## src/rtl/memory_pkg.sv

```systemverilog
// Shared pipeline definitions: writeback source encodings, M-stage FSM states
// and the layout of the M-stage pipeline register.
package memory_pkg;

  localparam logic [1:0] WB_SRC_ALU = 2'b00;
  localparam logic [1:0] WB_SRC_MEM = 2'b01;
  localparam logic [1:0] WB_SRC_PC4 = 2'b10;

  typedef enum logic [1:0] {
    IDLE  = 2'd0,
    REQ   = 2'd1,
    WAIT  = 2'd2,
    DRAIN = 2'd3
  } m_state_t;

  typedef struct packed {
    logic        pc_write;
    logic        rd_write;
    logic        mem_write;
    logic [1:0]  rd_write_src;
    logic [4:0]  rd;
    logic [31:0] pc;
    logic [31:0] alu_res;
    logic [31:0] mem_data;
  } m_regs_t;

  // Loads are identified by their writeback source; reserved code 11 is not a load.
  function automatic logic is_mem_op(input logic mem_write, input logic [1:0] src);
    return mem_write || (src == WB_SRC_MEM);
  endfunction

endpackage

```

## src/rtl/dmem_if.sv

```systemverilog
// Data-memory port: valid/grant request channel plus rvalid load-response channel.
interface dmem_if;
  logic        req;
  logic        we;
  logic [31:0] addr;
  logic [31:0] wdata;
  logic        gnt;
  logic        rvalid;
  logic [31:0] rdata;

  modport master (output req, we, addr, wdata, input gnt, rvalid, rdata);
  modport slave  (input req, we, addr, wdata, output gnt, rvalid, rdata);
endinterface

```

## src/rtl/dmem_port.sv

```systemverilog
// M-stage bus sequencer: issues one word access per mem op and tracks the
// outstanding load response, including responses owed after a flush.
module dmem_port
  import memory_pkg::*;
(
  input  logic        clk,
  input  logic        rst,
  input  logic        start,
  input  logic        flush_m,
  input  logic        mem_write_m,
  input  logic [31:0] alu_res_m,
  input  logic [31:0] mem_data_m,
  output logic        busy_m,
  output logic [31:0] mem_rdata_m,
  dmem_if.master      dmem
);

  m_state_t    state_reg, state_next;
  logic [31:0] rdata_reg, rdata_next;

  always_ff @(posedge clk or posedge rst) begin
    if (rst) begin
      state_reg <= IDLE;
      rdata_reg <= '0;
    end else begin
      state_reg <= state_next;
      rdata_reg <= rdata_next;
    end
  end

  always_comb begin
    state_next = state_reg;
    rdata_next = rdata_reg;
    case (state_reg)
      IDLE:  state_next = start ? REQ : IDLE;
      REQ: begin
        // A grant is always honoured, even alongside a flush.
        if (dmem.gnt)
          state_next = mem_write_m ? IDLE : (flush_m ? DRAIN : WAIT);
        else if (flush_m)
          state_next = IDLE;
      end
      WAIT: begin
        if (dmem.rvalid) begin
          state_next = IDLE;
          if (!flush_m)
            rdata_next = dmem.rdata;
        end else if (flush_m) begin
          state_next = DRAIN;
        end
      end
      DRAIN: if (dmem.rvalid) state_next = IDLE;
      default: state_next = IDLE;
    endcase
  end

  assign busy_m      = (state_reg != IDLE);
  assign mem_rdata_m = rdata_reg;
  assign dmem.req    = (state_reg == REQ);
  assign dmem.we     = (state_reg == REQ) && mem_write_m;
  assign dmem.addr   = alu_res_m & 32'hFFFF_FFFC;
  assign dmem.wdata  = mem_data_m;

endmodule

```

## src/rtl/memory.sv

```systemverilog
// MEMORY pipeline stage: the E->M pipeline register plus the data-memory port.
module memory
  import memory_pkg::*;
(
  input  logic        clk,
  input  logic        rst,
  input  logic        pc_write_e,
  input  logic        rd_write_e,
  input  logic        mem_write_e,
  input  logic [1:0]  rd_write_src_e,
  input  logic [4:0]  rd_e,
  input  logic [31:0] pc_e,
  input  logic [31:0] alu_res_e,
  input  logic [31:0] mem_data_e,
  input  logic        stall_m,
  input  logic        flush_m,
  output logic        busy_m,
  dmem_if.master      dmem,
  output logic        pc_write_m,
  output logic        rd_write_m,
  output logic [1:0]  rd_write_src_m,
  output logic [4:0]  rd_m,
  output logic [31:0] pc_m,
  output logic [31:0] alu_res_m,
  output logic [31:0] mem_rdata_m
);

  m_regs_t pipe_reg, pipe_next;
  logic    adv;
  logic    start;

  assign adv   = !busy_m && !stall_m;
  assign start = adv && !flush_m && is_mem_op(mem_write_e, rd_write_src_e);

  always_ff @(posedge clk or posedge rst) begin
    if (rst) pipe_reg <= '0;
    else     pipe_reg <= pipe_next;
  end

  // Flush wins over both advance and hold so a squashed op never reaches writeback.
  always_comb begin
    pipe_next = pipe_reg;
    if (flush_m) begin
      pipe_next = '0;
    end else if (adv) begin
      pipe_next.pc_write     = pc_write_e;
      pipe_next.rd_write     = rd_write_e;
      pipe_next.mem_write    = mem_write_e;
      pipe_next.rd_write_src = rd_write_src_e;
      pipe_next.rd           = rd_e;
      pipe_next.pc           = pc_e;
      pipe_next.alu_res      = alu_res_e;
      pipe_next.mem_data     = mem_data_e;
    end
  end

  dmem_port u_dmem_port (
    .clk         (clk),
    .rst         (rst),
    .start       (start),
    .flush_m     (flush_m),
    .mem_write_m (pipe_reg.mem_write),
    .alu_res_m   (pipe_reg.alu_res),
    .mem_data_m  (pipe_reg.mem_data),
    .busy_m      (busy_m),
    .mem_rdata_m (mem_rdata_m),
    .dmem        (dmem)
  );

  assign pc_write_m     = pipe_reg.pc_write;
  assign rd_write_m     = pipe_reg.rd_write;
  assign rd_write_src_m = pipe_reg.rd_write_src;
  assign rd_m           = pipe_reg.rd;
  assign pc_m           = pipe_reg.pc;
  assign alu_res_m      = pipe_reg.alu_res;

endmodule

```

## src/flat_wrapper.sv

```systemverilog
// flat-port wrapper written by rule: the top's interface ports become plain ports
module memory_flat import memory_pkg::*;
  (clk, rst, pc_write_e, rd_write_e, mem_write_e, rd_write_src_e, rd_e, pc_e, alu_res_e, mem_data_e, stall_m, flush_m, busy_m, pc_write_m, rd_write_m, rd_write_src_m, rd_m, pc_m, alu_res_m, mem_rdata_m, dmem_req, dmem_we, dmem_addr, dmem_wdata, dmem_gnt, dmem_rvalid, dmem_rdata);
  dmem_if dmem_i ();
  input  logic clk;
  input  logic rst;
  input  logic pc_write_e;
  input  logic rd_write_e;
  input  logic mem_write_e;
  input  logic [1:0] rd_write_src_e;
  input  logic [4:0] rd_e;
  input  logic [31:0] pc_e;
  input  logic [31:0] alu_res_e;
  input  logic [31:0] mem_data_e;
  input  logic stall_m;
  input  logic flush_m;
  output logic busy_m;
  output logic pc_write_m;
  output logic rd_write_m;
  output logic [1:0] rd_write_src_m;
  output logic [4:0] rd_m;
  output logic [31:0] pc_m;
  output logic [31:0] alu_res_m;
  output logic [31:0] mem_rdata_m;
  output wire logic [$bits(dmem_i.req)-1:0] dmem_req;
  output wire logic [$bits(dmem_i.we)-1:0] dmem_we;
  output wire logic [$bits(dmem_i.addr)-1:0] dmem_addr;
  output wire logic [$bits(dmem_i.wdata)-1:0] dmem_wdata;
  input wire logic [$bits(dmem_i.gnt)-1:0] dmem_gnt;
  input wire logic [$bits(dmem_i.rvalid)-1:0] dmem_rvalid;
  input wire logic [$bits(dmem_i.rdata)-1:0] dmem_rdata;
  assign dmem_req = dmem_i.req;
  assign dmem_we = dmem_i.we;
  assign dmem_addr = dmem_i.addr;
  assign dmem_wdata = dmem_i.wdata;
  assign dmem_i.gnt = dmem_gnt;
  assign dmem_i.rvalid = dmem_rvalid;
  assign dmem_i.rdata = dmem_rdata;
  memory u_core (.clk(clk), .rst(rst), .pc_write_e(pc_write_e), .rd_write_e(rd_write_e), .mem_write_e(mem_write_e), .rd_write_src_e(rd_write_src_e), .rd_e(rd_e), .pc_e(pc_e), .alu_res_e(alu_res_e), .mem_data_e(mem_data_e), .stall_m(stall_m), .flush_m(flush_m), .busy_m(busy_m), .dmem(dmem_i), .pc_write_m(pc_write_m), .rd_write_m(rd_write_m), .rd_write_src_m(rd_write_src_m), .rd_m(rd_m), .pc_m(pc_m), .alu_res_m(alu_res_m), .mem_rdata_m(mem_rdata_m));
endmodule
```

## config.mk

```make
export PLATFORM = ihp-sg13g2
export DESIGN_NAME = memory_flat
export DESIGN_NICKNAME = d
export VERILOG_FILES = /design/src/rtl/memory_pkg.sv /design/src/rtl/dmem_if.sv /design/src/rtl/dmem_port.sv /design/src/rtl/memory.sv /design/src/flat_wrapper.sv
export SDC_FILE = /design/constraint.sdc
export NUM_CORES = 1
export LEC_CHECK = 0
export CAP_MARGIN = 20
export CELL_PAD_IN_SITES_DETAIL_PLACEMENT = 1
export CELL_PAD_IN_SITES_GLOBAL_PLACEMENT = 1
export CORE_MARGIN = 22
export CORE_UTILIZATION = 35
export DETAILED_ROUTE_END_ITERATION = 6
export DONT_BUFFER_PORTS = 1
export GPL_ROUTABILITY_DRIVEN = 0
export PLACE_DENSITY_LB_ADDON = 0.1
export SETUP_SLACK_MARGIN = 0.1
export SYNTH_ARGS = -nofsm -noshare
export SYNTH_HDL_FRONTEND = slang
export SYNTH_HIERARCHICAL = 1
export SYNTH_SLANG_ARGS = --single-unit
export TNS_END_PERCENT = 10
```

## constraint.sdc

```tcl
create_clock -name clk -period 3.25 [get_ports clk]
set_input_delay 0.8125 -clock clk [delete_from_list [all_inputs] [get_ports clk]]
set_output_delay 0.8125 -clock clk [all_outputs]
set_load 0.02 [all_outputs]
```

==> summary.txt, run 1 <==
Route
  • DRC viols: 0
  • DR vias: between 3k and 4k
  • Wire length on Metal2: 14380 um
  • Final ANT Viol Nets: 0
  • Drt wl/cell: around 46 um
  • Metal4 WL: 32 um
  • Highest routed layer: Metal4
  • Metal3 Wirelength: 13820 um
  • Via density per instance: 6.431
  • DRT iter0 DRCs: 169
  • Final wirelength: 28220 um
  • Number of iterations in the first detailed-routing pass: 4

CTS
  • Clk Latency, worst-skew pair: ~0.37 ns
  • Post-cts resize count: 0
  • Setup Fix Bufs, Post-CTS: 0
  • Clk sink count: 140
  • CTS tree: built
  • CTS Buffer Depth: 3
  • CTS Buf Count: 49
  • H-tree Lvls: 5
  • Root buffer cell: buf_8
  • Hold_buf cts: 0
  • Worst-path clk slew: around 0.03 ns

Global routing
  • GRT Total Usage: 0.06534
  • Antenna violations before repair: 0
  • GRT overflow: 0
  • Vias in the first global route: 4616
  • First-pass GRT wire length: 40610 um
  • Largest net degree at the start of global routing: approximately 220

Cells and area
  • Commonest non-fill, non-tap cell in the layout: nor2b_1
  • Layout cell share with drive strength beyond 1: 0.1037
  • Filler cell count: ~2.4k
  • # diodes: 0
  • FF+latch area: around 6900 um2
  • Commonest cells after routing, fill and taps aside: nor2b_1, dfrbpq_1, mux2_1
  • Layout area overhead: 0.2985%
  • Final Core Density: 0.3569
  • Multi-input logic area: 4619 um2
  • Number of flip-flops in the largest register: 33
  • Nets: 751

STA
  • Tightest Pin Transition: ~0.43 ns
  • Max Clock Freq: roughly 510 MHz
  • Final period util: 0.6088
  • Final setup violation count: 0
  • Final Hold Fails: 0
  • Max-fanout violation count: 1
  • Fin Clk Skew: 0.006224 ns
  • Post-route setup TNS: 0 ns
  • Max Slew Vio Count: 0
  • RSZ-0062 raised after global routing: false
  • Fin worst setup slack: 1.271 ns
  • Min Tclk post-route: 1.979 ns
  • Rel. slew slack: 0.8268

Placed design
  • Port-buffer cells: 0
  • Pre-CTS WS: roughly 1.0 ns
  • Detailed placer's ending HPWL: between 20000 and 25000 um

Die
  • Die area: 57330 um2
  • # IOs: ~320
  • # Taps: 0
  • Initial Utilization: 0.3558
  • Die Wd: 239.4 um
  • Rows: between 50 and 60
  • Core footprint: ~38000 um2
  • Die height: 239.4 um

Worst setup path
  • Max FO, Critical Path: 4
  • Worst path slowest cell: nor2b_1
  • Crit-path cells: nor2b_1 -> and2_1
  • Startpoint types: flop
  • Worst endpoint data arrival time: between 1 and 1.5 ns
  • CP required: 2.44 ns
  • Crit path kind: flop to output port
  • Largest stage delay on the critical path: around 0.33 ns
  • Buffers & Inverters on Critical Path: 0
  • Crit end category: output port
  • Crit path max-delay family: simple AND/OR/NAND/NOR gates

Run status
  • Violated checks: max-fanout violations
  • Outcome: finished, violations left

Synth
  • Mean post-synth cell area: 19.49 um2
  • Post-synth cell types: 23
  • Synthesized cell area: ~13000 um2
  • Yosys Warn Count: 5
  • Predominant post-synthesis flop cell: dfrbpq_1
  • Yosys reg bits: 140
  • Register area share after synthesis: 0.5130
  • Syn Inst Count: 686

Pwr
  • Worst VDD drop: 5.940 mV
  • Pwr Density: 471.4 nW/um2
  • Pleak: 1566 nW
  • Final Power: 0.006321 W

Run
  • Number of max-cap violations: 0

Min path
  • HP Class: flop to flop
-- worst reg2reg max path, stage by stage, from the launching register on --
cell	delay, ns
dfrbpq_1	0.23
or2_2	0.22
nor2_2	0.22
buf_1	0.21
buf_1	0.24
buf_1	0.27
mux2_1	0.21
-- kinds of logic after synthesis --
kind of cell | count (synthesis) | synth area share
DFF | 140 | 0.5130
muxes | 139 | 0.1899
and+or+nand+nor | 223 | 0.1526
other | 1 | 0.0005429
buffers and inverters | 179 | 0.1409
AOI/OAI and AO/OA | 4 | 0.003122
-- report_power, final --
group,internal (W),total (W),switching [W]
combinational,0.000511,0.000776,0.000265
sequential,0.00293,0.00345,0.000514
clock,0.00147,0.00210,0.000626
total,0.00491,0.00632,0.00140
-- per-layer routing --
layer	vias up	GRT usage
Metal1	2040	-
Metal4	0	0
Metal3	4	0.1146
Metal2	1924	0.1501
Metal5	-	0
-- cells in the mapped netlist, types with 2 or more instances --
master,count,area [um2]
nor2b_1,214,1941
dfrbpq_1,140,6858
buf_1,135,979.8
mux2_1,130,2359
buf_8,19,448.2
buf_4,11,159.7
mux2_2,9,179.6
buf_16,5,226.8
buf_2,4,36.29
inv_1,4,21.77
a21oi_1,2,18.14
nor2_1,2,14.52
-- stage by stage --
| step | hold WS, ns | instance area (um2) | std cells |
|---|---|---|---|
| global placement | 0.3563 | 11840 | 556 |
| finish | 0.3564 | 13410 | 617 |
| global route | 0.3815 | 13410 | 617 |
| CTS | 0.3558 | 13410 | 617 |
| detailed placement | 0.3482 | 11840 | 556 |
| floorplan | 0.3127 | 13380 | 687 |
-- worst paths after layout --
check / start / end / slack, ns / cells past startpoint
min in group asynchronous: rst / u_core/u_dmem_port/state_reg[1]$_DFFE_PP0P_ / 0.68 / 1
worst min-delay path: u_core/u_dmem_port/state_reg[0]$_DFFE_PP0P_ / u_core/u_dmem_port/state_reg[0]$_DFFE_PP0P_ / 0.36 / 2
worst max register to register: u_core/u_dmem_port/state_reg[1]$_DFFE_PP0P_ / u_core/pipe_reg[7]$_DFFE_PP0P_ / 1.52 / 6
worst min register to register: u_core/u_dmem_port/state_reg[0]$_DFFE_PP0P_ / u_core/u_dmem_port/state_reg[0]$_DFFE_PP0P_ / 0.36 / 2
worst max-delay path: u_core/u_dmem_port/state_reg[0]$_DFFE_PP0P_ / dmem_we / 1.27 / 2
max in group asynchronous: rst / u_core/pipe_reg[7]$_DFFE_PP0P_ / 1.75 / 4
-- layout make-up --
type | count | share of cell area
sequential | 140 | 0.5115
multi-input combinational | 366 | 0.3445
clock buffer | 49 | 0.1122
timing repair buffer | 43 | 0.02341
clock inverter | 12 | 0.004871
inverter | 5 | 0.002436
tie | 2 | 0.001083
No activity file was read; power rests on OpenSTA's default activity.
==> inputs of run 2 (changes only) <==
clock period = 1.92 ns   (was 3.25 ns; I/O delays follow)
==> run 2 against run 1 <==
The flow still finishes with violations (max-fanout violations). Register-to-register slack got worse by 1.1 ns. Clock power grew 70%. Final area rose by 0.72%. Sequential cell count stayed put. Via count grew 1.9%. Combinational power rose by 74%. Critical path type is now flop to flop. Highest routed layer unchanged.
==> summary.txt, run 2 (same netlist as run 1, synthesis figures left out) <==
Worst setup path
  • Crit end category: flop (was output port)
  • Crit-path cells: or2_2 -> nor2_2 -> buf_2 -> buf_1 -> mux2_2 (was nor2b_1 -> and2_1)
  • Startpoint types: flop (unchanged)
  • Crit path kind: flop to flop (was flop to output port)
  • Worst path slowest cell: nor2_2 (was nor2b_1)
  • CP required: 2.16 ns (was 2.44 ns)
  • Max FO, Critical Path: 8 (was 4)
  • Largest stage delay on the critical path: 0.24 ns (was 0.33 ns)
  • Worst endpoint data arrival time: 1.70 ns (was 1.17 ns)

CTS
  • H-tree Lvls: 5 (unchanged)
  • CTS Buffer Depth: 3 (unchanged)
  • CTS tree: built (unchanged)
  • Hold_buf cts: 0 (unchanged)
  • Clk Latency, worst-skew pair: 0.37 ns (about the same)
  • CTS Buf Count: 49 (unchanged)
  • Root buffer cell: buf_8 (unchanged)
  • Worst-path clk slew: 0.03 ns (about the same)
  • Clk sink count: 140 (unchanged)
  • Setup Fix Bufs, Post-CTS: 0 (unchanged)
  • Post-cts resize count: 0 (unchanged)

Global routing
  • Grt peak-use layer: Metal2 (unchanged)
  • GRT overflow: 0 (unchanged)
  • Vias in the first global route: 4545 (was 4616)
  • GR Metal4 Demand/Resource: 0.0008356 (was 0)
  • Largest net degree at the start of global routing: 218 (unchanged)
  • GRT Metal3 Usage: 0.1150 (was 0.1146)
  • Antenna violations before repair: 0 (unchanged)
  • GRT Total Usage: 0.06617 (was 0.06534)
  • Grt Metal2 use: 0.1525 (was 0.1501)
  • First-pass GRT wire length: 40870 um (was 40610 um)

STA
  • RSZ-0062 raised after global routing: false (unchanged)
  • Rel. slew slack: 0.8250 (was 0.8268)
  • Post-route setup TNS: 0 ns (unchanged)
  • Max-fanout violation count: 1 (unchanged)
  • Max Clock Freq: 686.4 MHz
  • Min Tclk post-route: roughly 1.5 ns
  • Fin Clk Skew: 0.007037 ns (was 0.006224 ns)
  • Tightest Pin Transition: 0.4389 ns (was 0.4344 ns)
  • Final setup violation count: 0 (unchanged)
  • Final period util: 0.7587
  • Max Slew Vio Count: 0 (unchanged)
  • Final Hold Fails: 0 (unchanged)

Cells and area
  • # diodes: 0 (unchanged)
  • Final Non-Filler Cells: 624 (was 617)
  • Commonest cells after routing, fill and taps aside: nor2b_1, dfrbpq_1, mux2_1 (unchanged)
  • Commonest non-fill, non-tap cell in the layout: nor2b_1 (unchanged)
  • Number of flip-flops in the largest register: 33 (unchanged)
  • Layout area overhead: 1.018% (was 0.2985%)
  • Filler cell count: 2453 (was 2447)
  • Nets: 758 (was 751)
  • Multi-input logic area: 4619 um2 (unchanged)
  • FF+latch area: 6858 um2 (unchanged)
  • Layout cell share with drive strength beyond 1: 0.1202 (was 0.1037)

Die
  • # Taps: 0 (unchanged)
  • Die Wd: 239.4 um (unchanged)
  • # IOs: 316 (unchanged)
  • Die area: 57330 um2 (unchanged)
  • Initial Utilization: 0.3558 (unchanged)
  • Rows: 51 (unchanged)
  • Die height: 239.4 um (unchanged)
  • Core footprint: 37570 um2 (unchanged)

Run
  • Number of max-cap violations: 0 (unchanged)

Placed design
  • Placed cells: 563 (was 556)
  • Detailed placer's ending HPWL: 22200 um (was 21710 um)
  • Port-buffer cells: 0 (unchanged)

Pwr
  • Worst VDD drop: 10.25 mV (was 5.940 mV)
  • Switching share of power: 0.2237 (was 0.2223)
  • Combinational share of power: 0.125 (was 0.123)
  • Final Power: 0.01075 W (was 0.006321 W)
  • Pwr Density: 795.9 nW/um2 (was 471.4 nW/um2)
  • Clk pwr share: 0.332 (about the same)
  • Int Pwr: 0.008342 W (was 0.004914 W)
  • Pleak: 1558 nW (was 1566 nW)
  • Seq pwr share: 0.543 (was 0.546)
  • Sw Pwr: 0.002405 W (was 0.001405 W)

Run status
  • Violated checks: max-fanout violations (unchanged)
  • Outcome: finished, violations left (unchanged)

Route
  • Final wirelength: 28820 um (was 28220 um)
  • DR vias: 4044 (was 3968)
  • Via density per instance: 6.481 (was 6.431)
  • DRT iter0 DRCs: 188 (was 169)
  • Final ANT Viol Nets: 0 (unchanged)
  • DRC viols: 0 (unchanged)
  • Number of iterations in the first detailed-routing pass: 4 (unchanged)
  • Drt wl/cell: 46.19 um (was 45.74 um)

Min path
  • HP Class: primary input to flop (was flop to flop)
run 2: path summary, 6_finish.rpt:
kind	to	start	slack, ns	cells after the start
hold reg to reg	u_core/u_dmem_port/state_reg[0]$_DFFE_PP0P_	u_core/u_dmem_port/state_reg[0]$_DFFE_PP0P_	0.37	2
hold / removal	u_core/u_dmem_port/state_reg[1]$_DFFE_PP0P_	dmem_rvalid	0.19	1
setup / recovery	u_core/pipe_reg[30]$_DFFE_PP0P_	u_core/u_dmem_port/state_reg[1]$_DFFE_PP0P_	0.46	5
min in group asynchronous	u_core/alu_res_m[15]$_DFFE_PP0P_	rst	0.35	1
setup reg to reg	u_core/pipe_reg[30]$_DFFE_PP0P_	u_core/u_dmem_port/state_reg[1]$_DFFE_PP0P_	0.46	5
max in group asynchronous	u_core/u_dmem_port/mem_rdata_m[17]$_DFFE_PP0P_	rst	1.05	3
run 2: power by group through the flow:
| stage | combinational, W | sequential (W) | clock [W] |
|---|---|---|---|
| 2_1_floorplan | 0.00194 | 0.00535 | 0 |
| 3_3_place_gp | 0.00132 | 0.00592 | 0 |
| 5_1_grt | 0.00146 | 0.00593 | 0.00379 |
| 6_report | 0.00135 | 0.00584 | 0.00357 |
| 4_1_cts | 0.00137 | 0.00588 | 0.00364 |
| 3_5_place_dp | 0.00136 | 0.00590 | 0 |
run 2: worst max-delay path, delay by kind of cell (launching register included):
family | cells | cell delay, ns
simple gates | 2 | 0.46
mux | 1 | 0.23
flops | 1 | 0.23
buf+inv | 2 | 0.41
run 2: routing by layer:
metal	part of all wire	wire length (um)
Metal3	0.49	14100
Metal2	0.51	14570
Metal5	0	0
Metal4	0.0051	146
run 2: stage by stage:
step             util  hold WS, ns  setup slack, ns  instance area, um2
5_1_grt        0.3595       0.1442           0.2772               13500
6_report       0.3595       0.1891           0.4632               13500
3_5_place_dp   0.3177       0.3497           0.2569               11940
3_3_place_gp   0.3177       0.3412           0.3356               11940
2_1_floorplan       -       0.3127           0.3044               13380
4_1_cts        0.3595       0.1654           0.3917               13500
run 2: final cells by class:
| type | instances | area share |
|---|---|---|
| inverter | 5 | 0.002553 |
| timing repair buffer | 50 | 0.03023 |
| tie | 2 | 0.001075 |
| clock buffer | 49 | 0.1114 |
| clock inverter | 12 | 0.004837 |
| multi-input combinational | 366 | 0.3421 |
| sequential | 140 | 0.5079 |
==> inputs of run 3 (changes only) <==
clock period = 1.4 ns   (was 1.92 ns; I/O delays follow)
==> run 3 against run 2 <==
Maximum frequency is 18% higher. Worst setup slack worse by 0.29 ns. Final cell count is 1.3% higher. Final area is 0.99% higher. Sequential power is 37% higher. Critical path type unchanged. Non-clock buffer count is 8 higher. Global-route usage hardly changed. Clock-buffer cell count stayed put. Clock skew is 0.0028 ns lower. Register-to-register slack worse by 0.29 ns. The flow still finishes with violations (max-fanout violations). First-iteration DRC count is 12% lower. Critical endpoint is now u_core/pc_m[23]$_DFFE_PP0P_. Combinational power is 45% higher.
==> summary.txt, run 3 (same netlist as run 1, synthesis figures left out) <==
Run status
  • Outcome: finished, violations left (unchanged)
  • Violated checks: max-fanout violations (unchanged)

Die
  • Die area: 57330 um2 (unchanged)
  • Die height: 239.4 um (unchanged)
  • Rows: 51 (unchanged)
  • Core footprint: 37570 um2 (unchanged)
  • # IOs: 316 (unchanged)
  • Initial Utilization: 0.3558 (unchanged)
  • # Taps: 0 (unchanged)
  • Die Wd: 239.4 um (unchanged)

STA
  • Final setup violation count: 0 (unchanged)
  • Fin Clk Skew: 0.004223 ns (was 0.007037 ns)
  • Max Slew Vio Count: 0 (unchanged)
  • Tightest Pin Transition: 0.2431 ns (was 0.4389 ns)
  • Min Tclk post-route: 1.231 ns (was 1.457 ns)
  • Max Clock Freq: 812.1 MHz (was 686.4 MHz)
  • Max-fanout violation count: 1 (unchanged)
  • Rel. slew slack: 0.9030 (was 0.8250)
  • Fin worst setup slack: 0.1686 ns (was 0.4632 ns)
  • Final Hold Fails: 0 (unchanged)
  • Post-route setup TNS: 0 ns (unchanged)
  • Final period util: 0.8796 (was 0.7587)
  • WHS: 0.05986 ns (was 0.1891 ns)
  • RSZ-0062 raised after global routing: true (was false)

Min path
  • HP Class: primary input to flop (unchanged)
  • Hold Path Origin: dmem_rvalid (unchanged)
  • Hold Path Sink: u_core/u_dmem_port/state_reg[1]$_DFFE_PP0P_ (unchanged)
  • Hold Path Depth: 1 (unchanged)

Worst setup path
  • FF-to-FF End: u_core/pc_m[23]$_DFFE_PP0P_ (was u_core/pipe_reg[30]$_DFFE_PP0P_)
  • R2R Setup Slk: 0.17 ns (was 0.46 ns)
  • R2r startpoint: u_core/u_dmem_port/state_reg[0]$_DFFE_PP0P_ (was u_core/u_dmem_port/state_reg[1]$_DFFE_PP0P_)
  • Worst endpoint data arrival time: 1.48 ns (was 1.70 ns)
  • Crit end category: flop (unchanged)
  • Startpoint types: flop (unchanged)
  • Max FO, Critical Path: 8 (unchanged)
  • CP required: 1.65 ns (was 2.16 ns)
  • R2R cell count: 6 (was 5)
  • Crit path kind: flop to flop (unchanged)

CTS
  • CTS tree: built (unchanged)
  • Clk sink count: 140 (unchanged)
  • CTS Buffer Depth: 3 (unchanged)
  • Root buffer cell: buf_8 (unchanged)
  • CTS Buf Count: 49 (unchanged)
  • Worst-path clk slew: 0.03 ns (about the same)
  • Clk Latency, worst-skew pair: 0.37 ns (about the same)
  • H-tree Lvls: 5 (unchanged)

Pwr
  • Pwr Density: 1087 nW/um2 (was 795.9 nW/um2)
  • Sw Pwr: 0.003302 W (was 0.002405 W)
  • Combinational share of power: 0.132 (was 0.125)
  • Int Pwr: 0.01152 W (was 0.008342 W)
  • Clk pwr share: 0.329 (was 0.332)
  • Pleak: 1550 nW (was 1558 nW)
  • Worst VDD drop: 9.723 mV (was 10.25 mV)
  • Seq pwr share: 0.540 (was 0.543)
  • Switching share of power: 0.2227 (was 0.2237)

Route
  • DRC viols: 0 (unchanged)
  • DRT iter0 DRCs: 166 (was 188)
  • DR vias: 4084 (was 4044)
  • Drt wl/cell: 45.74 um (was 46.19 um)
  • Via density per instance: 6.462 (was 6.481)
  • Final ANT Viol Nets: 0 (unchanged)
  • Final wirelength: 28910 um (was 28820 um)
  • Number of iterations in the first detailed-routing pass: 4 (unchanged)

Cells and area
  • Final instance area: 13640 um2 (was 13500 um2)
  • Nets: 766 (was 758)
  • Layout cell share with drive strength beyond 1: 0.1345 (was 0.1202)
  • Commonest non-fill, non-tap cell in the layout: nor2b_1 (unchanged)
  • Layout area overhead: 2.022% (was 1.018%)
  • Number of flip-flops in the largest register: 33 (unchanged)
  • # diodes: 0 (unchanged)
  • Commonest cells after routing, fill and taps aside: nor2b_1, dfrbpq_1, mux2_1 (unchanged)
  • Final Non-Filler Cells: 632 (was 624)

Placed design
  • Detailed placer's ending HPWL: 22300 um (was 22200 um)
  • Port-buffer cells: 0 (unchanged)
  • Placed cells: 571 (was 563)
  • Cell Area, Placed: 12060 um2 (was 11940 um2)
  • Pre-CTS WS: 0.04109 ns (was 0.2569 ns)

Global routing
  • First-pass GRT wire length: 41150 um (was 40870 um)
  • Vias in the first global route: 4635 (was 4545)
  • Largest net degree at the start of global routing: 218 (unchanged)
  • GRT overflow: 0 (unchanged)
  • GRT Total Usage: 0.06642 (was 0.06617)
  • Antenna violations before repair: 0 (unchanged)

Run
  • Number of max-cap violations: 0 (unchanged)
[run 3: changes by cell type in the layout (fill, tap and decap cells not counted)]
cell and change:
buf_4 -1, buf_2 +5, nor2b_1 -1, and2_2 +1
inv_2 -1, buf_8 +4, inv_4 +1, nor2b_2 +1
and2_1 -1
[run 3: worst max-delay path by stage]
stage,start,end,slack [ns],cells past startpoint
3_3_place_gp,flush_m,u_core/u_dmem_port/mem_rdata_m[12]$_DFFE_PP0P_,0.09,4
2_1_floorplan,rst,u_core/u_dmem_port/mem_rdata_m[0]$_DFFE_PP0P_,0.25,1
4_1_cts,u_core/u_dmem_port/state_reg[1]$_DFFE_PP0P_,dmem_we,0.08,3
6_report,u_core/u_dmem_port/state_reg[0]$_DFFE_PP0P_,u_core/pc_m[23]$_DFFE_PP0P_,0.17,6
3_5_place_dp,flush_m,u_core/u_dmem_port/mem_rdata_m[15]$_DFFE_PP0P_,0.04,4
5_1_grt,u_core/u_dmem_port/state_reg[0]$_DFFE_PP0P_,u_core/alu_res_m[28]$_DFFE_PP0P_,0.09,6
[run 3: power by group through the flow]
stage               clock network, W  logic [W]  registers, W
CTS                          0.00497    0.00197       0.00805
floorplan                          0    0.00266       0.00733
global placement                   0    0.00190       0.00810
finish                       0.00487    0.00196       0.00800
global route                 0.00519    0.00212       0.00812
detailed placement                 0    0.00196       0.00809
[run 3: stage by stage]
step | power [W] | util
after global routing | 0.01543 | 0.3630
after detailed placement | 0.01005 | 0.3210
after floorplan | 0.009988 | -
final | 0.01483 | 0.3630
after global placement | 0.01001 | 0.3210
after CTS | 0.01500 | 0.3628
[run 3: layer usage]
layer / GRT usage / vias to the layer above / part of all wire / wire (um)
Metal2: 0.1527 / 1998 / 0.51 / 14680
Metal1: - / 2072 / - / -
Metal5: 0 / - / 0 / 0
Metal4: 0.0002279 / 0 / 0.00062 / 18
Metal3: 0.1163 / 14 / 0.49 / 14210
[run 3: what timing repair did]
action,in CTS,in global routing
hold buffers,0,0
setup buffers,0,0
pin swaps,0,1
setup endpoints to repair,2,17
resized for setup,2,3
gates cloned,0,0
hold endpoints to repair,0,0
[run 3: final cells by class]
| class | instances | area (um2) |
|---|---|---|
| fill | 2449 | 23930 |
| sequential | 140 | 6858 |
| multi-input combinational | 366 | 4625 |
| clock buffer | 49 | 1504 |
| timing repair buffer | 58 | 533.4 |
| clock inverter | 12 | 65.32 |
| inverter | 5 | 38.10 |
| tie | 2 | 14.52 |
[run 3: critical path: stages, from the launching register on]
cell and delay, ns:
dfrbpq_1 0.21, or2_2 0.21, nor2_2 0.12, buf_8 0.12, buf_8 0.08, buf_1 0.16, mux2_1 0.20
